The PDK used here is ASAP7 with modified .lib files: the timing, capacitance and power values were changed, while the .lef, .gds and wire RC files are unchanged. All results below are for the modified .lib, and differ from what the original PDK gives.

**src/rtl/sw_debounce_sync_pkg.sv**
```systemverilog
// Shared constants and FSM encoding for the switch debounce stage.
package sw_debounce_sync_pkg;

    typedef enum logic [1:0] {
        STABLE_LO = 2'd0,
        WAIT_HI   = 2'd1,
        STABLE_HI = 2'd2,
        WAIT_LO   = 2'd3
    } db_state_e;

    localparam int unsigned DEF_STABLE_CYCLES = 500000;
    localparam int unsigned DEF_CNT_W         = 20;

endpackage

```
**src/rtl/sw_debounce_sync_debounce_ch.sv**
```systemverilog
// One switch channel: 2-flop synchroniser, stable-count debounce FSM, level.
// Edge pulses are built only when DEBOUNCE_EDGE_OUT_EN is defined.
module debounce_ch
    import sw_debounce_sync_pkg::*;
#(
    parameter int unsigned STABLE_CYCLES = DEF_STABLE_CYCLES,
    parameter int unsigned CNT_W         = DEF_CNT_W
) (
    input  logic clk,
    input  logic rst,
    input  logic raw,
    output logic level,
    output logic rise,
    output logic fall
);

    localparam logic [CNT_W-1:0] CNT_MAX = CNT_W'(STABLE_CYCLES - 1);

    logic [1:0]       sync_q, sync_d;
    db_state_e        state_q, state_d;
    logic [CNT_W-1:0] cnt_q, cnt_d;
    logic             level_q, level_d;
    logic             smp;

    assign smp = sync_q[1];

    always_comb begin
        sync_d  = {sync_q[0], raw};
        state_d = state_q;
        cnt_d   = cnt_q;
        level_d = level_q;
        case (state_q)
            STABLE_LO: begin
                if (smp) begin
                    state_d = WAIT_HI;
                    cnt_d   = CNT_W'(1);
                end else begin
                    cnt_d   = '0;
                end
            end
            WAIT_HI: begin
                if (!smp) begin
                    state_d = STABLE_LO;
                    cnt_d   = '0;
                end else if (cnt_q == CNT_MAX) begin
                    state_d = STABLE_HI;
                    level_d = 1'b1;
                    cnt_d   = '0;
                end else begin
                    cnt_d   = cnt_q + CNT_W'(1);
                end
            end
            STABLE_HI: begin
                if (!smp) begin
                    state_d = WAIT_LO;
                    cnt_d   = CNT_W'(1);
                end else begin
                    cnt_d   = '0;
                end
            end
            WAIT_LO: begin
                if (smp) begin
                    state_d = STABLE_HI;
                    cnt_d   = '0;
                end else if (cnt_q == CNT_MAX) begin
                    state_d = STABLE_LO;
                    level_d = 1'b0;
                    cnt_d   = '0;
                end else begin
                    cnt_d   = cnt_q + CNT_W'(1);
                end
            end
            default: begin
                state_d = STABLE_LO;
                cnt_d   = '0;
            end
        endcase
    end

    always_ff @(posedge clk) begin
        if (rst) begin
            sync_q  <= '0;
            state_q <= STABLE_LO;
            cnt_q   <= '0;
            level_q <= 1'b0;
        end else begin
            sync_q  <= sync_d;
            state_q <= state_d;
            cnt_q   <= cnt_d;
            level_q <= level_d;
        end
    end

    assign level = level_q;

`ifdef DEBOUNCE_EDGE_OUT_EN
    logic rise_q, rise_d, fall_q, fall_d;

    // Pulses register alongside the level so they coincide with its new value.
    always_comb begin
        rise_d = level_d & ~level_q;
        fall_d = ~level_d & level_q;
    end

    always_ff @(posedge clk) begin
        if (rst) begin
            rise_q <= 1'b0;
            fall_q <= 1'b0;
        end else begin
            rise_q <= rise_d;
            fall_q <= fall_d;
        end
    end

    assign rise = rise_q;
    assign fall = fall_q;
`else
    assign rise = 1'b0;
    assign fall = 1'b0;
`endif

endmodule

```
**src/rtl/sw_debounce_sync.sv**
```systemverilog
// Debounces SW[0] (data) and SW[1] (flip-flop clock) and maps them to LEDs.
// DEBOUNCE_EDGE_OUT_EN enables clk_rise/clk_fall and the sticky LEDR[3:2].
module sw_debounce_sync
    import sw_debounce_sync_pkg::*;
#(
    parameter int unsigned STABLE_CYCLES = DEF_STABLE_CYCLES,
    parameter int unsigned CNT_W         = DEF_CNT_W
) (
    input  logic       CLOCK_50,
    input  logic       reset,
    input  logic [1:0] SW,
    output logic       d_clean,
    output logic       clk_clean,
    output logic       clk_rise,
    output logic       clk_fall,
    output logic [3:0] LEDR
);

    logic d_rise_unused, d_fall_unused;

    debounce_ch #(.STABLE_CYCLES(STABLE_CYCLES), .CNT_W(CNT_W)) u_data (
        .clk   (CLOCK_50),
        .rst   (reset),
        .raw   (SW[0]),
        .level (d_clean),
        .rise  (d_rise_unused),
        .fall  (d_fall_unused)
    );

    debounce_ch #(.STABLE_CYCLES(STABLE_CYCLES), .CNT_W(CNT_W)) u_gate (
        .clk   (CLOCK_50),
        .rst   (reset),
        .raw   (SW[1]),
        .level (clk_clean),
        .rise  (clk_rise),
        .fall  (clk_fall)
    );

`ifdef DEBOUNCE_EDGE_OUT_EN
    logic rise_sticky_q, rise_sticky_d, fall_sticky_q, fall_sticky_d;

    always_comb begin
        rise_sticky_d = rise_sticky_q | clk_rise;
        fall_sticky_d = fall_sticky_q | clk_fall;
    end

    always_ff @(posedge CLOCK_50) begin
        if (reset) begin
            rise_sticky_q <= 1'b0;
            fall_sticky_q <= 1'b0;
        end else begin
            rise_sticky_q <= rise_sticky_d;
            fall_sticky_q <= fall_sticky_d;
        end
    end

    assign LEDR = {fall_sticky_q, rise_sticky_q, clk_clean, d_clean};
`else
    assign LEDR = {2'b00, clk_clean, d_clean};
`endif

endmodule

```
**config.mk**
```make
export PLATFORM = asap7
export DESIGN_NAME = sw_debounce_sync
export DESIGN_NICKNAME = d
export VERILOG_FILES = /design/src/rtl/sw_debounce_sync_pkg.sv /design/src/rtl/sw_debounce_sync_debounce_ch.sv /design/src/rtl/sw_debounce_sync.sv
export SDC_FILE = /design/constraint.sdc
export NUM_CORES = 1
export LEC_CHECK = 0
export ABC_CLOCK_PERIOD_IN_PS = 245
export BUFFER_PORTS_ARGS = -buffer_cell BUFx4_ASAP7_75t_R
export CAP_MARGIN = 20
export CORE_MARGIN = 0.75
export CORE_UTILIZATION = 40
export CORNER = TC
export DETAILED_ROUTE_END_ITERATION = 10
export PLACE_DENSITY = 0.71
export SETUP_SLACK_MARGIN = 10.0
export SLEW_MARGIN = 20
export SYNTH_ARGS = -nofsm -noshare
export SYNTH_HDL_FRONTEND = slang
export SYNTH_SLANG_ARGS = --single-unit
export TC_NLDM_LIB_FILES = /design/modified/asap7sc7p5t_AO_RVT_TT_nldm_211120.lib /design/modified/asap7sc7p5t_INVBUF_RVT_TT_nldm_220122.lib /design/modified/asap7sc7p5t_OA_RVT_TT_nldm_211120.lib /design/modified/asap7sc7p5t_SIMPLE_RVT_TT_nldm_211120.lib /design/modified/asap7sc7p5t_SEQ_RVT_TT_nldm_220123.lib
```
**constraint.sdc**
```tcl
# times in ps, capacitances in fF
create_clock -name CLOCK_50 -period 245 [get_ports CLOCK_50]
set_input_delay 24.5 -clock CLOCK_50 [delete_from_list [all_inputs] [get_ports CLOCK_50]]
set_output_delay 24.5 -clock CLOCK_50 [all_outputs]
set_load 2 [all_outputs]
```
**asap7_excerpts/config.mk**
```make
# Excerpt of asap7/config.mk
# A value set with ?= is a default, which the design's own settings replace.
export DONT_USE_CELLS          = *x1p*_ASAP7* *xp*_ASAP7*
export DONT_USE_CELLS          += SDF* ICG*
export MIN_ROUTING_LAYER       ?= M2
export MIN_CLK_ROUTING_LAYER   ?= M4
export MAX_ROUTING_LAYER       ?= M7
```
**asap7_excerpts/tech.lef**
```lef
# Excerpt of asap7/lef/asap7_tech_1x_201209.lef
LAYER M2
  TYPE ROUTING ;
  DIRECTION HORIZONTAL ;
  WIDTH 0.018 ;
  PITCH 0.045 0.036 ;
END M2
LAYER M3
  TYPE ROUTING ;
  DIRECTION VERTICAL ;
  PITCH 0.036 ;
  WIDTH 0.018 ;
END M3
LAYER M4
  TYPE ROUTING ;
  DIRECTION HORIZONTAL ;
  PITCH 0.048 ;
  WIDTH 0.024 ;
END M4
LAYER M5
  TYPE ROUTING ;
  DIRECTION VERTICAL ;
  PITCH 0.048 ;
  WIDTH 0.024 ;
END M5
LAYER M6
  TYPE ROUTING ;
  DIRECTION HORIZONTAL ;
  PITCH 0.064 ;
  WIDTH 0.032 ;
END M6
LAYER M7
  TYPE ROUTING ;
  DIRECTION VERTICAL ;
  PITCH 0.064 ;
  WIDTH 0.032 ;
  TYPE ROUTING ;
  DIRECTION VERTICAL ;
END M7
# Excerpt of asap7/lef/asap7sc7p5t_28_R_1x_220121a.lef
SITE asap7sc7p5t
  CLASS CORE ;
  SIZE 0.054 BY 0.270 ;
END asap7sc7p5t
```
**asap7_excerpts/setRC.tcl**
```tcl
# Excerpt of asap7/setRC.tcl
# Resistance in kohm and capacitance in fF, per um of wire. Final timing uses extracted values instead.
set_layer_rc -layer M2 -resistance 4.62311E-02 -capacitance 1.84542E-01
set_layer_rc -layer M3 -resistance 3.63251E-02 -capacitance 1.53955E-01
set_layer_rc -layer M4 -resistance 2.03083E-02 -capacitance 1.89434E-01
set_layer_rc -layer M5 -resistance 1.93005E-02 -capacitance 1.71593E-01
set_layer_rc -layer M6 -resistance 1.18619E-02 -capacitance 1.76146E-01
set_layer_rc -layer M7 -resistance 1.25311E-02 -capacitance 1.47030E-01
set_wire_rc -signal -resistance 3.23151E-02 -capacitance 1.73323E-01
set_wire_rc -clock -resistance 5.13971E-02 -capacitance 1.44549E-01
```
**asap7_excerpts/modified/cells.lib**
```liberty
/* Modified .lib (not the original ASAP7 values) */
/* Excerpt of the modified library that the flow read. Cells: for some kinds of gate, the type with
   the most total area after synthesis (run 1). It also covers part of the worst setup path after
   synthesis (run 1). Delay tables are given for some arcs of that path, cut to the rows and columns
   near its slews and loads. Where several tables fit an arc's edges, the slowest sets its delay;
   tables that set no delay on this path are left out. The other tables are samples, cut to their
   first index points. Units and nominal conditions, the same in each file, are given once.
   Everything else is left out. */
/* /design/modified/asap7sc7p5t_AO_RVT_TT_nldm_211120.lib (modified) */
library (asap7sc7p5t_AO_RVT_TT_nldm_211120) {
  delay_model : table_lookup;
  capacitive_load_unit (1,ff);
  leakage_power_unit : "1pW";
  time_unit : "1ps";
  voltage_unit : "1V";
  nom_voltage : 0.7;
  lu_table_template (delay_template_7x7_x1) {
    variable_1 : input_net_transition;
    variable_2 : total_output_net_capacitance;
  }
  cell (AOI21x1_ASAP7_75t_R) {
    area : 0.11664;
    leakage_power () {
      value : 50.7836;
    }
    pin (Y) {
      direction : output;
      function : "(!A1 * !B) + (!A2 * !B)";
      max_capacitance : 23.04;
      timing () {
        related_pin : "A1";
        timing_sense : negative_unate;
        timing_type : combinational;
        cell_rise (delay_template_7x7_x1) {
          index_1 ("5, 10, 20");
          index_2 ("0.36, 0.72");
          values ( \
            "6.16799, 7.32148", \
            "7.10947, 8.25202", \
            "8.51422, 9.88965" \
          );
        }
      }
    }
    pin (A1) {
      direction : input;
      capacitance : 1.24602;
    }
    pin (A2) {
      direction : input;
      capacitance : 1.07888;
    }
    pin (B) {
      direction : input;
      capacitance : 1.27049;
    }
  }
}
/* /design/modified/asap7sc7p5t_INVBUF_RVT_TT_nldm_220122.lib (modified) */
library (asap7sc7p5t_INVBUF_RVT_TT_nldm_211120) {
  lu_table_template (delay_template_7x7_x1) {
    variable_1 : input_net_transition;
    variable_2 : total_output_net_capacitance;
  }
  cell (BUFx2_ASAP7_75t_R) {
    area : 0.0729;
    leakage_power () {
      value : 85.9484;
    }
    pin (Y) {
      direction : output;
      function : "A";
      max_capacitance : 92.16;
      timing () {
        related_pin : "A";
        timing_sense : positive_unate;
        timing_type : combinational;
        cell_fall (delay_template_7x7_x1) {
          index_1 ("5, 10, 20");
          index_2 ("1.44, 2.88, 5.76, 11.52");
          values ( \
            "11.8202, 13.7713, 17.1395, 23.3336", \
            "12.8988, 14.8638, 18.2324, 24.4268", \
            "15.254, 17.1642, 20.4899, 26.7496" \
          );
        }
      }
    }
    pin (A) {
      direction : input;
      capacitance : 0.609078;
    }
  }
  cell (INVx1_ASAP7_75t_R) {
    area : 0.04374;
    leakage_power () {
      value : 27.1142;
    }
    pin (Y) {
      direction : output;
      function : "!A";
      max_capacitance : 46.08;
      timing () {
        related_pin : "A";
        timing_sense : negative_unate;
        timing_type : combinational;
        cell_rise (delay_template_7x7_x1) {
          index_1 ("5, 10");
          index_2 ("0.72, 1.44, 2.88");
          values ( \
            "4.42058, 6.2984, 9.96832", \
            "5.56759, 7.43418, 11.0803" \
          );
        }
      }
    }
    pin (A) {
      direction : input;
      capacitance : 0.495942;
    }
  }
}
/* /design/modified/asap7sc7p5t_OA_RVT_TT_nldm_211120.lib (modified) */
library (asap7sc7p5t_OA_RVT_TT_nldm_211120) {
  lu_table_template (delay_template_7x7_x1) {
    variable_1 : input_net_transition;
    variable_2 : total_output_net_capacitance;
  }
  cell (OAI21x1_ASAP7_75t_R) {
    area : 0.11664;
    leakage_power () {
      value : 64.4391;
    }
    pin (Y) {
      direction : output;
      function : "(!A1 * !A2) + (!B)";
      max_capacitance : 46.08;
      timing () {
        related_pin : "A1";
        timing_sense : negative_unate;
        timing_type : combinational;
        cell_rise (delay_template_7x7_x1) {
          index_1 ("5, 10");
          index_2 ("0.72, 1.44");
          values ( \
            "8.78186, 11.2042", \
            "10.0713, 12.518" \
          );
        }
      }
    }
    pin (A1) {
      direction : input;
      capacitance : 0.856548;
    }
    pin (A2) {
      direction : input;
      capacitance : 0.733423;
    }
    pin (B) {
      direction : input;
      capacitance : 0.963031;
    }
  }
}
/* /design/modified/asap7sc7p5t_SIMPLE_RVT_TT_nldm_211120.lib (modified) */
library (asap7sc7p5t_SIMPLE_RVT_TT_nldm_211120) {
  lu_table_template (delay_template_7x7_x1) {
    variable_1 : input_net_transition;
    variable_2 : total_output_net_capacitance;
  }
  power_lut_template (power_template_7x7_x1) {
    variable_1 : input_transition_time;
    variable_2 : total_output_net_capacitance;
  }
  cell (AND2x4_ASAP7_75t_R) {
    area : 0.1458;
    pin (Y) {
      direction : output;
      function : "(A * B)";
      max_capacitance : 184.32;
      timing () {
        related_pin : "B";
        timing_sense : positive_unate;
        timing_type : combinational;
        cell_rise (delay_template_7x7_x1) {
          index_1 ("5, 10");
          index_2 ("2.88, 5.76");
          values ( \
            "13.4464, 16.0331", \
            "14.5288, 17.1066" \
          );
        }
      }
    }
    pin (A) {
      direction : input;
      capacitance : 0.940994;
    }
    pin (B) {
      direction : input;
      capacitance : 0.907504;
    }
  }
  cell (AND3x1_ASAP7_75t_R) {
    area : 0.08748;
    leakage_power () {
      value : 77.5852;
    }
    pin (Y) {
      direction : output;
      function : "(A * B * C)";
      max_capacitance : 46.08;
      internal_power () {
        related_pin : "C";
        rise_power (power_template_7x7_x1) {
          index_1 ("5, 10");
          index_2 ("0.72, 1.44, 2.88");
          values ( \
            "0.101919, 0.106365, 0.111143", \
            "0.0985673, 0.102809, 0.107617" \
          );
        }
      }
    }
    pin (A) {
      direction : input;
      capacitance : 0.542575;
    }
    pin (B) {
      direction : input;
      capacitance : 0.508774;
    }
    pin (C) {
      direction : input;
      capacitance : 0.508107;
    }
  }
  cell (NAND2x1_ASAP7_75t_R) {
    area : 0.08748;
    leakage_power () {
      value : 54.7413;
    }
    pin (Y) {
      direction : output;
      function : "(!A) + (!B)";
      max_capacitance : 46.08;
      timing () {
        related_pin : "A";
        timing_sense : negative_unate;
        timing_type : combinational;
        cell_rise (delay_template_7x7_x1) {
          index_1 ("5, 10, 20");
          index_2 ("0.72, 1.44");
          values ( \
            "6.53757, 8.40502", \
            "7.61827, 9.54702", \
            "9.92294, 11.8153" \
          );
        }
      }
      internal_power () {
        related_pin : "B";
        rise_power (power_template_7x7_x1) {
          index_1 ("5, 10, 20");
          index_2 ("0.72, 1.44");
          values ( \
            "0.302476, 0.314508", \
            "0.290577, 0.300004", \
            "0.278805, 0.285978" \
          );
        }
      }
    }
    pin (A) {
      direction : input;
      capacitance : 1.11891;
    }
    pin (B) {
      direction : input;
      capacitance : 1.11907;
    }
  }
  cell (NOR2x1_ASAP7_75t_R) {
    area : 0.08748;
    leakage_power () {
      value : 61.5471;
    }
    pin (Y) {
      direction : output;
      function : "(!A * !B)";
      max_capacitance : 46.08;
      timing () {
        related_pin : "A";
        timing_sense : negative_unate;
        timing_type : combinational;
        cell_rise (delay_template_7x7_x1) {
          index_1 ("5, 10, 20");
          index_2 ("0.72, 1.44, 2.88");
          values ( \
            "6.55228, 8.53302, 12.4351", \
            "7.6138, 9.61018, 13.5326", \
            "9.2992, 11.5207, 15.4641" \
          );
        }
      }
    }
    pin (A) {
      direction : input;
      capacitance : 1.0314;
    }
    pin (B) {
      direction : input;
      capacitance : 1.0477;
    }
  }
  cell (OR3x1_ASAP7_75t_R) {
    area : 0.08748;
    leakage_power () {
      value : 55.3204;
    }
    pin (Y) {
      direction : output;
      function : "(A) + (B) + (C)";
      max_capacitance : 46.08;
    }
    pin (A) {
      direction : input;
      capacitance : 0.538273;
    }
    pin (B) {
      direction : input;
      capacitance : 0.503286;
    }
    pin (C) {
      direction : input;
      capacitance : 0.503547;
    }
  }
  cell (OR4x1_ASAP7_75t_R) {
    area : 0.10206;
    pin (Y) {
      direction : output;
      function : "(A) + (B) + (C) + (D)";
      max_capacitance : 46.08;
      timing () {
        related_pin : "D";
        timing_sense : positive_unate;
        timing_type : combinational;
        cell_fall (delay_template_7x7_x1) {
          index_1 ("20, 40");
          index_2 ("1.44, 2.88, 5.76");
          values ( \
            "40.1379, 46.2073, 56.369", \
            "43.2661, 49.3048, 59.4634" \
          );
        }
      }
    }
    pin (A) {
      direction : input;
      capacitance : 0.542519;
    }
    pin (B) {
      direction : input;
      capacitance : 0.502188;
    }
    pin (C) {
      direction : input;
      capacitance : 0.498477;
    }
    pin (D) {
      direction : input;
      capacitance : 0.516181;
    }
  }
  cell (TIELOx1_ASAP7_75t_R) {
    area : 0.04374;
    leakage_power () {
      value : 0.827795;
    }
    pin (L) {
      direction : output;
      function : "0";
    }
  }
  cell (XOR2x2_ASAP7_75t_R) {
    area : 0.16038;
    leakage_power () {
      value : 122.04;
    }
    pin (Y) {
      direction : output;
      function : "(A * !B) + (!A * B)";
      max_capacitance : 92.16;
      timing () {
        related_pin : "B";
        timing_sense : negative_unate;
        timing_type : combinational;
        when : "A";
        cell_rise (delay_template_7x7_x1) {
          index_1 ("20, 40");
          index_2 ("1.44, 2.88");
          values ( \
            "30.9463, 34.0542", \
            "35.7649, 38.9267" \
          );
        }
      }
    }
    pin (A) {
      direction : input;
      capacitance : 1.0958;
    }
    pin (B) {
      direction : input;
      capacitance : 1.15672;
    }
  }
}
/* /design/modified/asap7sc7p5t_SEQ_RVT_TT_nldm_220123.lib (modified) */
library (asap7sc7p5t_SEQ_RVT_TT_nldm_220123) {
  lu_table_template (delay_template_7x7) {
    variable_1 : input_net_transition;
    variable_2 : total_output_net_capacitance;
  }
  power_lut_template (passive_power_template_7x1) {
    variable_1 : input_transition_time;
  }
  cell (DFFHQNx1_ASAP7_75t_R) {
    area : 0.2916;
    leakage_power () {
      value : 151.626;
    }
    pin (QN) {
      direction : output;
      function : "IQN";
      max_capacitance : 46.08;
      timing () {
        related_pin : "CLK";
        timing_sense : non_unate;
        timing_type : rising_edge;
        cell_fall (delay_template_7x7) {
          index_1 ("5, 10, 20");
          index_2 ("1.44, 2.88");
          values ( \
            "40.5033, 47.1559", \
            "41.8932, 48.5465", \
            "44.5115, 51.1634" \
          );
        }
      }
    }
    pin (CLK) {
      direction : input;
      capacitance : 0.479483;
      internal_power () {
        when : "(!D * !QN)";
        fall_power (passive_power_template_7x1) {
          index_1 ("5, 10");
          values ( \
            "0.935354, 0.92976" \
          );
        }
      }
    }
    pin (D) {
      direction : input;
      capacitance : 0.56441;
    }
    ff (IQN,IQNN) {
      clocked_on : "CLK";
      next_state : "!D";
    }
  }
}
```
# results with the modified .lib
Use of the excerpt's cells after synthesis (run 1)
Cells by type: DFFHQNx1 (count 50, area 14.580 µm²); AND3x1 (count 32, area 2.799 µm²); NAND2x1 (count 27, area 2.362 µm²); XOR2x2 (count 10, area 1.604 µm²); OR3x1 (count 18, area 1.575 µm²); OAI21x1 (count 11, area 1.283 µm²); OR4x1 (count 11, area 1.123 µm²); BUFx2 (count 13, area 0.948 µm²); INVx1 (count 15, area 0.656 µm²); AOI21x1 (count 2, area 0.233 µm²); NOR2x1 (count 2, area 0.175 µm²); AND2x4 (count 1, area 0.146 µm²); TIELOx1 (count 1, area 0.044 µm²); types not in the excerpt (8) (count 42, area 4.126 µm²); all cells (count 235, area 31.653 µm²).

Cell delays on the worst setup path before layout (run 1)
OpenSTA, ideal clock, no wires.

Path kind: register -> register. Clock arrival at the launching flip-flop: 0.0 ps.

Arc by arc: DFFHQNx1 (timing arc CLK -> QN, transitions rise -> fall, slew at the input 0.0 ps, load 2.81 fF, arc delay 45.4 ps, output arrival 45.4 ps); OR5x1 (timing arc B -> Y, transitions fall -> fall, slew at the input 27.6 ps, load 0.61 fF, arc delay 40.9 ps, output arrival 86.3 ps); BUFx2 (timing arc A -> Y, transitions fall -> fall, slew at the input 14.1 ps, load 4.85 fF, arc delay 18.1 ps, output arrival 104.4 ps); OR4x1 (timing arc C -> Y, transitions fall -> fall, slew at the input 13.3 ps, load 2.65 fF, arc delay 43.5 ps, output arrival 148.0 ps); OR4x1 (timing arc D -> Y, transitions fall -> fall, slew at the input 25.2 ps, load 2.42 fF, arc delay 45.1 ps, output arrival 193.0 ps); XOR2x2 (timing arc B -> Y, transitions fall -> rise, slew at the input 23.8 ps, load 0.91 fF, arc delay 30.7 ps, output arrival 223.7 ps); AND2x4 (timing arc B -> Y, transitions rise -> rise, slew at the input 8.7 ps, load 0.56 fF, arc delay 12.2 ps, output arrival 235.9 ps).

Arrival: 235.9 ps. Required time: 236.2 ps. Setup slack: 0.3 ps.

# results with the modified .lib
==> summary.txt, run 1 <==
Run status
  – Status: finished, final reports clean

GRT
  – GR peak layer: M2
  – Global route total overflow: 0
  – GR Util M3: 10.08%
  – Largest net degree at the start of global routing: 17
  – First-pass GRT wire length: 770 µm
  – Number of global-route vias before repair: 1,888
  – Gr usage total: 5.242%
  – M4 Use GR: 1.368%
  – M2 global-route usage: 12.30%

Floorplan
  – DIE AREA: 108.1 µm²
  – Die W: 10.40 µm
  – # IOs: 12
  – Core area: 76.52 µm²
  – Initial Utilization: 41.37%
  – DIE HEIGHT: 10.40 µm
  – FP Rows: 32

Setup path
  – Crit start category: flop
  – Reg2reg start: u_gate.cnt_q[2]
  – Worst Setup End Kind: flop
  – Worst R2R Setup Slack: 13 ps
  – Reg2reg path depth: 5
  – WS Path Type: reg -> reg
  – CP max stage delay: 50 ps
  – Worst-path cell chain: OR5x1, OR4x1, OR4x1, XOR2x2, AND2x4
  – Cell family with most CP delay: simple AND/OR/NAND/NOR gates
  – Critical path arrival: 263 ps
  – FF-to-FF End: u_gate.cnt_q[13]
  – Crit-path most repeated cell: OR4x1
  – Worst EP required: 276 ps
  – Worst-path fanout max: 3
  – Buf+Inv Stages, Crit Path: 0
  – Crit-path slowest cell: DFFHQNx1

Logic synthesis
  – Post-synth cell types: 21
  – Compound-Gate Fraction of Synth Area: 7.462%
  – Synth warn: 1
  – Main combinational cell family by area after synthesis: simple AND/OR/NAND/NOR gates
  – Top-area cell type share of the netlist area: 46.06%
  – Mean Syn Cell Area: 0.1347 µm²
  – Post-Syn Area: 31.65 µm²
  – Register area share after synthesis: 46.06%
  – Post-synthesis cell count: 235
  – Area contributors post-synth: DFFHQNx1 46%, AND3x1 8.8%, NAND2x1 7.5%, XOR2x2 5.1%, OR3x1 5.0%
  – Post-synthesis xor/xnor area fraction: 5.573%
  – Largest area contributor in the netlist: DFFHQNx1
  – Simple-Gate Fraction of Synth Area: 35.15%
  – Adder-Cell Fraction of Synth Area: 0%
  – Post-synthesis register bit count: 50

Timing
  – Final Slew Violations: 0
  – Fin crit share: 94.80%
  – Final hold violation count: 0
  – Slew margin rel.: 86.27%
  – Fmax: 4306 MHz
  – Setup violators final: 0
  – Clock period minus worst slack: 232.3 ps
  – RSZ-0062 raised after global routing: yes
  – Clock skew: 4.619 ps
  – Setup TNS Final: 0 ps
  – Worst Tran Pin Value: 43.94 ps

Power and ir drop
  – P per Cell Area: 14,440 nW/µm²
  – Peak supply drop: 0.003556 V
  – Post-layout power: 0.5267 mW
  – Leakage power: 21.55 nW

Drt
  – DRT antenna net count: 0
  – Final Routed Wirelength: 433 µm
  – DR vias: 1,960
  – 1st-iter DRT viols: 39
  – Pre-Repair DR Iteration Count: 3
  – DR WL/cell: 1.316 µm
  – Routed vias/inst: 5.957
  – Residual DRC: 0

CTS
  – CTS sink count: 50
  – CTS tree: done
  – CTS buffer count: 5
  – Max Root-Sink Buffers: 2
  – Worst skew pair latency: 38 ps
  – H-tree Lvls: 2
  – CTS Root Cell: BUFx2
  – Worst-path clk slew: 31 ps

Placed design
  – Port bufs: 7
  – Dpl hpwl: 323.5 µm
  – GPL Wtd Cong: 0.5394

Layout
  – Area growth from synthesis to layout: 15.25%
  – Multi-input gate area: 15.25 µm²
  – N_diodes: 0
  – Share of layout cells above drive strength 1: 31.70%
  – Final nets: 268
  – Reg area: 14.58 µm²
  – Layout fillers: 380
  – Layout Utilization: 47.68%

Min path
  – Hold worst-path end: u_gate.sync_q[0]
  – Hold WC Path Type: in -> reg
  – Hold Path Depth: 3
  – Hold_sp: SW[1]

Job
  – Max-cap viol count: 0
[repair_timing]
item,CTS,global route
cloned,0,0
resized for setup,0,0
hold buffers,3,1
pin swaps,1,3
setup buffers,1,4
endpoints found under the hold margin,5,1
endpoints found under the setup margin,2,7
[final cells by class]
class | instances | area share [%]
repair buffers | 34 | 8.433
flip-flops and latches | 50 | 39.97
tie cells | 4 | 0.4796
clock buffers | 5 | 0.9992
inverters | 15 | 1.799
clock inverters | 3 | 1.399
well taps | 64 | 5.116
multi-input cells | 154 | 41.81
[per-stage QoR]
| stage | cells | hold slack (ps) | setup slack, ps | area, µm² |
|---|---|---|---|---|
| 6_report | 329 | 9.275 | 12.75 | 36.48 |
| 5_1_grt | 329 | 7.427 | 8.502 | 36.48 |
| 4_1_cts | 324 | 0.6507 | 12.94 | 36.06 |
| 3_5_place_dp | 312 | 36.48 | 10.91 | 34.88 |
| 3_3_place_gp | 312 | 36.47 | 11.66 | 34.88 |
| 2_1_floorplan | 238 | 19.87 | 5.469 | 31.80 |
[cells in the final DEF (no fill, tap or decap), types with 7 or more instances in the layout]
| cell type | n |
|---|---|
| NAND2x1 | 27 |
| INVx1 | 15 |
| OAI21x1 | 11 |
| BUFx3 | 22 |
| OR5x1 | 8 |
| OR4x1 | 11 |
| OR2x2 | 10 |
| BUFx4 | 7 |
| AND3x1 | 32 |
| BUFx2 | 9 |
| AND2x2 | 13 |
| XOR2x2 | 10 |
| OR3x1 | 18 |
| DFFHQNx1 | 50 |
[worst reg2reg max path, stage by stage (launching register included)]
cell and delay (ps):
DFFHQNx1 50, OR5x1 50, OR4x1 41, OR4x1 41, XOR2x2 32, AND2x4 12
[where the power goes]
group          switching, mW  internal [mW]
clock network         0.0836         0.0353
registers            0.00123          0.394
logic                0.00533        0.00768
total                 0.0902          0.437
[flip-flops by register name, indices dropped and copies added, names as in the netlist]
signal / count
u_data.cnt_q: 20
u_gate.cnt_q: 20
u_data.state_q: 2
u_data.sync_q: 2
u_gate.state_q: 2
u_gate.sync_q: 2
u_data.level: 1
u_gate.level: 1
[worst max path at each step]
stage / from / end / cells after the start
finish: u_gate.cnt_q[2] / u_gate.cnt_q[13] / 5
global route: u_gate.cnt_q[0] / u_gate.cnt_q[13] / 5
CTS: u_data.cnt_q[2] / u_data.cnt_q[13] / 6
detailed placement: u_gate.cnt_q[3] / u_gate.cnt_q[13] / 5
global placement: u_gate.cnt_q[3] / u_gate.cnt_q[13] / 5
floorplan: u_gate.cnt_q[1] / u_gate.cnt_q[13] / 6
[synthesized netlist by cell type (all sizes together)]
library cell	number
BUF	15
INV	15
OR2	10
AO21	1
NAND2	27
AOI21	2
XNOR2	1
DFFHQN	50
XOR2	10
OR5	8
OR3	18
OA21	4
NOR2	2
TIELO	1
AND3	32
OA211	3
OR4	11
OAI21	11
AND2	14
[layer usage]
metal  wire length, µm  part of all wire, %  vias to the layer above
M6                   0                    0                        0
M2                 198                   46                     1055
M7                   0                    0                        -
M3                 208                   48                       47
M5                   8                  1.8                        0
M4                  17                  3.9                       11
M1                   -                    -                      847
[logic make-up (layout without fill, tap and decap cells)]
| family | count (synthesis) | after routing |
|---|---|---|
| DFF | 50 | 50 |
| AOI/OAI and AO/OA | 21 | 21 |
| xor gates and xnor gates | 11 | 11 |
| and+or+nand+nor | 122 | 122 |
| other | 1 | 4 |
| buffers and inverters | 30 | 57 |
Note: power is estimated with default switching activity, not from simulation.
==> run 2: changes to the inputs <==
- PLACE_DENSITY: 0.71 -> default
# results with the modified .lib
==> run 2 against run 1 <==
  * Setup slack got worse by 0.60 ps
  * Routed wire length rose by 3.0%
  * Sequential power about the same
  * Final cell count decreased by 0.30%
  * Sequential share of layout area grew 0.52 points
  * Utilization shrank 0.61 points
==> summary.txt, run 2 (synthesized netlist as in run 1, its figures left out) <==
Run status
  – Status: finished, final reports clean

Drt
  – Pre-Repair DR Iteration Count: 2 (-1)
  – DRT antenna net count: 0 (unchanged)
  – Top routing layer used: M5
  – Residual DRC: 0 (unchanged)
  – Final Routed Wirelength: 446 µm (+3.0%)
  – DR WL/cell: 1.360 µm (+3.3%)
  – 1st-iter DRT viols: 39 (unchanged)
  – Routed vias/inst: 6.076 (+2.0%)
  – M4 wire length: 24 µm (+41%)
  – DR vias: 1,993 (+1.7%)
  – Routed M3 length: 202 µm (-2.9%)
  – M2 wire length: 211 µm (+6.6%)

Floorplan
  – Core area: 76.52 µm² (unchanged)
  – Initial Utilization: 41.37% (unchanged)
  – DIE HEIGHT: 10.40 µm (unchanged)
  – DIE AREA: 108.1 µm² (unchanged)
  – # IOs: 12 (unchanged)
  – Die W: 10.40 µm (unchanged)
  – FP Rows: 32 (unchanged)

Power and ir drop
  – Peak supply drop: 0.003693 V (+3.9%)
  – Leakage power: 21.28 nW (-1.3%)
  – P per Cell Area: 14,280 nW/µm² (-1.1%)

Timing
  – Setup WS post-layout: 12.15 ps (-0.6008 ps)
  – RSZ-0062 raised after global routing: yes
  – Clock period minus worst slack: 232.9 ps (+0.6008 ps)
  – Final Slew Violations: 0 (unchanged)
  – Setup TNS Final: 0 ps (unchanged)
  – Fin crit share: 95.04% (+0.25 points)
  – Final hold violation count: 0 (unchanged)
  – Clock skew: 4.860 ps (+0.2403 ps)
  – Setup violators final: 0 (unchanged)
  – Fmax: 4295 MHz (-0.26%)
  – Slew margin rel.: 86.05% (-0.22 points)
  – Worst Tran Pin Value: 44.65 ps (+0.7071 ps)

Layout
  – Top Registers: u_data.cnt_q x20, u_gate.cnt_q x20
  – Final nets: 267 (-0.37%)
  – Commonest non-fill, non-tap cell in the layout: DFFHQNx1
  – N_diodes: 0 (unchanged)
  – Reg area: 14.58 µm² (unchanged)
  – Non-Filler Instances: 328 (-0.30%)
  – Area growth from synthesis to layout: 13.77%
  – Layout fillers: 386 (+1.6%)
  – Share of layout cells above drive strength 1: 31.06% (-0.64 points)
  – Multi-input gate area: 15.25 µm² (unchanged)
  – Finished Cell Area: 36.01 µm² (-1.3%)
  – Commonest non-fill, non-tap cells in the layout: 50 x DFFHQNx1, 32 x AND3x1, 27 x NAND2x1

Setup path
  – Buf+Inv Stages, Crit Path: 0 (unchanged)
  – CP max stage delay: 52 ps (about the same)
  – Crit-path most repeated cell: OR4x1
  – Critical path arrival: 263 ps (about the same)
  – Crit-path slowest cell: OR5x1
  – Worst-path cell chain: OR5x1, OR4x1, OR4x1, XOR2x2, AND2x4
  – Cell family with most CP delay: simple AND/OR/NAND/NOR gates
  – Worst Setup End Kind: flop
  – Crit start category: flop
  – Worst EP required: 275 ps (about the same)
  – WS Path Type: reg -> reg
  – Worst-path fanout max: 3 (unchanged)

GRT
  – Global route total overflow: 0 (unchanged)
  – Gr usage total: 5.339% (+0.096 points)
  – First-pass GRT wire length: 770 µm (unchanged)
  – Largest net degree at the start of global routing: 20 (+3)
  – Number of global-route vias before repair: 1,799 (-4.7%)

CTS
  – CTS Root Cell: BUFx2
  – Max Root-Sink Buffers: 2 (unchanged)
  – Resize count post-CTS: 0 (unchanged)
  – CTS tree: done
  – H-tree Lvls: 2 (unchanged)
  – CTS buffer count: 5 (unchanged)
  – Worst skew pair latency: 37 ps (about the same)
  – Worst-path clk slew: 29 ps (-2 ps)
  – CTS sink count: 50 (unchanged)

Min path
  – Hold WC Path Type: in -> reg

Placed design
  – Placed insts: 313 (+0.32%)
  – GPL Wtd Cong: 0.5546 (+2.8%)
  – Placed standard-cell area: 34.90 µm² (about the same)
  – Port bufs: 7 (unchanged)
  – Pre-CTS setup slack: 13.44 ps (+2.536 ps)
  – Dpl hpwl: 323.6 µm (about the same)

Job
  – Max-cap viol count: 0 (unchanged)
==> run 2: cell count changes in the layout (fill, tap and decap cells not counted) <==
cell	delta
BUFx2	-1
BUFx3	+1
BUFx6f	-1
CKINVDCx6p67	-1
INVx1	+1
INVx2	+1
INVx4	-1
==> run 2: worst min-delay path: stages <==
cell and delay [ps]:
BUFx2 9, BUFx4 15, NOR2x1 5
==> run 2: area by class of cell <==
class	instances	area share [%]
clock buffer	5	1.012
clock inverter	3	0.4858
inverter	15	1.822
multi-input combinational	154	42.35
sequential	50	40.49
tap	64	5.182
tie	4	0.4858
timing repair buffer	33	8.178
==> run 2: path summary, 6_finish.rpt <==
path	depth (start not counted)	end	slack, ps	startpoint
worst min register to register	1	u_data.sync_q[1]	34	u_data.sync_q[0]
worst min-delay path	3	u_data.sync_q[1]	2	reset
worst max-delay path	5	u_gate.cnt_q[13]	12	u_gate.cnt_q[2]
worst max register to register	5	u_gate.cnt_q[13]	12	u_gate.cnt_q[2]
==> run 2: timing repair <==
action                                 in CTS  in global routing
pin swaps                                   3                  4
hold buffers                                2                  1
setup buffers                               0                  4
endpoints found under the hold margin       4                  1
setup endpoints to repair                   2                  3
==> run 2: power breakdown <==
part | leakage [nW] | total, mW | switching [mW] | internal (mW)
logic | 13.7 | 0.0126 | 0.00516 | 0.00740
clock network | 0.296 | 0.107 | 0.0760 | 0.0308
registers | 7.24 | 0.395 | 0.00123 | 0.394
total | 21.3 | 0.514 | 0.0824 | 0.432
==> run 2: per-layer routing <==
layer | track usage, % | up-vias
M1 | - | 845
M2 | 13.46 | 1079
M3 | 9.368 | 60
M4 | 1.775 | 9
M5 | 1.542 | 0
M6 | 0 | 0
M7 | 0 | -
==> run 2: through the flow <==
step | hold WS (ps) | power [mW] | util [%]
after floorplan | 19.87 | 0.4210 | -
after global placement | 36.34 | 0.4240 | 45.62
after detailed placement | 36.53 | 0.4240 | 45.62
after CTS | 0.3355 | 0.5153 | 46.51
after global routing | 1.678 | 0.5225 | 47.07
final | 2.413 | 0.5144 | 47.07
==> run 3: changes to the inputs <==
- CORE_ASPECT_RATIO: default -> 0.75
- SETUP_SLACK_MARGIN: 10.0 -> 30.0
# results with the modified .lib
==> run 3 against run 2 <==
  * Worst hold slack better by 5.6 ps
  * Flip-flop and latch count is the same
  * Utilization up 2.0 points
  * Non-clock buffer count is 19 higher
  * Register-to-register slack barely moved
  * Sequential power about the same
  * Global-route usage up 0.54 points
  * Clock-buffer cell count is the same
  * First-iteration DRC count down 31%
  * Largest power group unchanged
  * Highest routed layer unchanged
  * Critical path type unchanged
==> summary.txt, run 3 (synthesized netlist as in run 1, its figures left out) <==
Run status
  – Status: finished, final reports clean

Timing
  – Setup violators final: 0 (unchanged)
  – Fin crit share: 94.46% (-0.58 points)
  – Clock skew: 5.976 ps (+1.116 ps)
  – Final Slew Violations: 0 (unchanged)
  – Worst Tran Pin Value: 43.88 ps (-0.7715 ps)
  – Clock period minus worst slack: 231.4 ps (-1.416 ps)
  – Setup TNS Final: 0 ps (unchanged)
  – Fmax: 4321 MHz (+0.61%)
  – Setup WS post-layout: 13.56 ps (+1.416 ps)
  – Final hold violation count: 0 (unchanged)
  – Slew margin rel.: 86.29% (+0.24 points)
  – RSZ-0062 raised after global routing: yes

Placed design
  – Port bufs: 7 (unchanged)
  – Dpl hpwl: 345.8 µm (+6.9%)
  – GPL Wtd Cong: 0.5305 (-4.3%)
  – Placed standard-cell area: 34.50 µm² (-1.2%)
  – Pre-CTS setup slack: 11.47 ps (-1.974 ps)

Floorplan
  – # IOs: 12 (unchanged)
  – Initial Utilization: 40.81% (-0.56 points)
  – Die W: 11.77 µm (+13%)
  – Core area: 77.57 µm² (+1.4%)
  – FP Rows: 28 (-13%)
  – DIE AREA: 108.3 µm² (+0.25%)
  – DIE HEIGHT: 9.203 µm (-11%)

Setup path
  – WS Path Type: reg -> reg
  – Reg2reg start: u_gate.cnt_q[4]
  – Crit-path slowest cell: OR5x1
  – Crit start category: flop
  – CP Launch Point: u_gate.cnt_q[4]
  – Worst-path fanout max: 2 (-1)
  – Worst-path cell chain: OR5x1, OR4x1, OR4x1, XOR2x2, AND2x4
  – CP max stage delay: 49 ps (-2 ps)
  – Critical path arrival: 259 ps (-3 ps)
  – Worst Setup End Kind: flop
  – Worst EP required: 273 ps (-2 ps)
  – Crit-path most repeated cell: OR4x1

Drt
  – DR WL/cell: 1.457 µm (+7.2%)
  – DRT antenna net count: 0 (unchanged)
  – Residual DRC: 0 (unchanged)
  – Final Routed Wirelength: 494 µm (+11%)
  – Pre-Repair DR Iteration Count: 3 (+1)
  – Routed vias/inst: 6.097 (+0.35%)
  – DR vias: 2,067 (+3.7%)
  – 1st-iter DRT viols: 27 (-31%)

CTS
  – CTS sink count: 50 (unchanged)
  – Worst-path clk slew: 34 ps (+5 ps)
  – CTS buffer count: 5 (unchanged)
  – Max Root-Sink Buffers: 2 (unchanged)
  – CTS Root Cell: BUFx2
  – Worst skew pair latency: 39 ps (+2 ps)
  – CTS tree: done
  – H-tree Lvls: 2 (unchanged)

Power and ir drop
  – P per Cell Area: 13,840 nW/µm² (-3.1%)
  – Leakage power: 24.35 nW (+14%)
  – Peak supply drop: 0.003148 V (-15%)

GRT
  – M4 Use GR: 1.721% (-0.054 points)
  – GR peak layer: M2
  – Gr usage total: 5.878% (+0.54 points)
  – First-pass GRT wire length: 829 µm (+7.7%)
  – Number of global-route vias before repair: 1,934 (+7.5%)
  – Largest net degree at the start of global routing: 20 (unchanged)
  – M2 global-route usage: 15.02% (+1.6 points)
  – GR Util M3: 10.20% (+0.83 points)
  – Global route total overflow: 0 (unchanged)

Layout
  – Commonest non-fill, non-tap cells in the layout: 50 x DFFHQNx1, 38 x BUFx3, 32 x AND3x1
  – Commonest non-fill, non-tap cell in the layout: DFFHQNx1
  – N_diodes: 0 (unchanged)
  – Area growth from synthesis to layout: 20.22%
  – Finished Cell Area: 38.05 µm² (+5.7%)
  – Share of layout cells above drive strength 1: 36.04% (+5.0 points)
  – Final nets: 286 (+7.1%)
  – Top Registers: u_data.cnt_q x20, u_gate.cnt_q x20

Job
  – Max-cap viol count: 0 (unchanged)

Min path
  – Hold WC Path Type: in -> reg
  – Hold_sp: SW[0]
## run 3: routing by layer
metal	routed length, µm	vias to the layer above
M7	0	-
M6	0	0
M5	10	0
M4	29	9
M3	214	70
M2	240	1105
M1	-	883
## run 3: area by class of cell
| class | count | area, µm² |
|---|---|---|
| Tie cell | 4 | 0.1750 |
| Inverter | 15 | 0.6561 |
| Sequential cell | 50 | 14.58 |
| Fill cell | 374 | 39.51 |
| Timing Repair Buffer | 52 | 4.739 |
| Clock buffer | 5 | 0.3645 |
| Clock inverter | 3 | 0.5103 |
| Multi-Input combinational cell | 154 | 15.40 |
| Tap cell | 56 | 1.633 |
## run 3: timing repair
| item | 4_1_cts | 5_1_grt |
|---|---|---|
| resized for setup | 2 | 3 |
| setup buffers | 19 | 5 |
| hold buffers | 4 | 0 |
| setup endpoints to repair | 23 | 27 |
| pin swaps | 16 | 13 |
| endpoints found under the hold margin | 5 | 0 |
## run 3: power breakdown
group	internal, mW	total [mW]	switching, mW	leakage (nW)
logic	0.00768	0.0130	0.00532	16.7
clock network	0.0353	0.119	0.0836	0.403
registers	0.394	0.395	0.00126	7.24
total	0.437	0.527	0.0902	24.4
## run 3: worst max-delay path, delay by kind of cell, from the launching register on
| kind | cells | cell delay, ps |
|---|---|---|
| and+or+nand+nor | 4 | 140 |
| xor gates and xnor gates | 1 | 31 |
| DFF | 1 | 49 |
## run 3: per-stage QoR
step / hold WS [ps] / instances / power (mW) / util, %
after floorplan: 19.87 / 238 / 0.4210 / -
after global placement: 36.41 / 303 / 0.4240 / 44.47
final: 8.005 / 339 / 0.5268 / 49.06
after CTS: 6.509 / 334 / 0.5285 / 48.38
after detailed placement: 36.45 / 303 / 0.4240 / 44.47
after global routing: 5.804 / 339 / 0.5350 / 49.06
## run 3: worst paths after layout
path                            slack, ps  depth (start not counted)               end
worst max-delay path                   14                          5  u_gate.cnt_q[13]
worst min-delay path                    8                          3  u_data.sync_q[0]
worst max register to register         14                          5  u_gate.cnt_q[13]
worst min register to register         35                          1  u_data.sync_q[1]
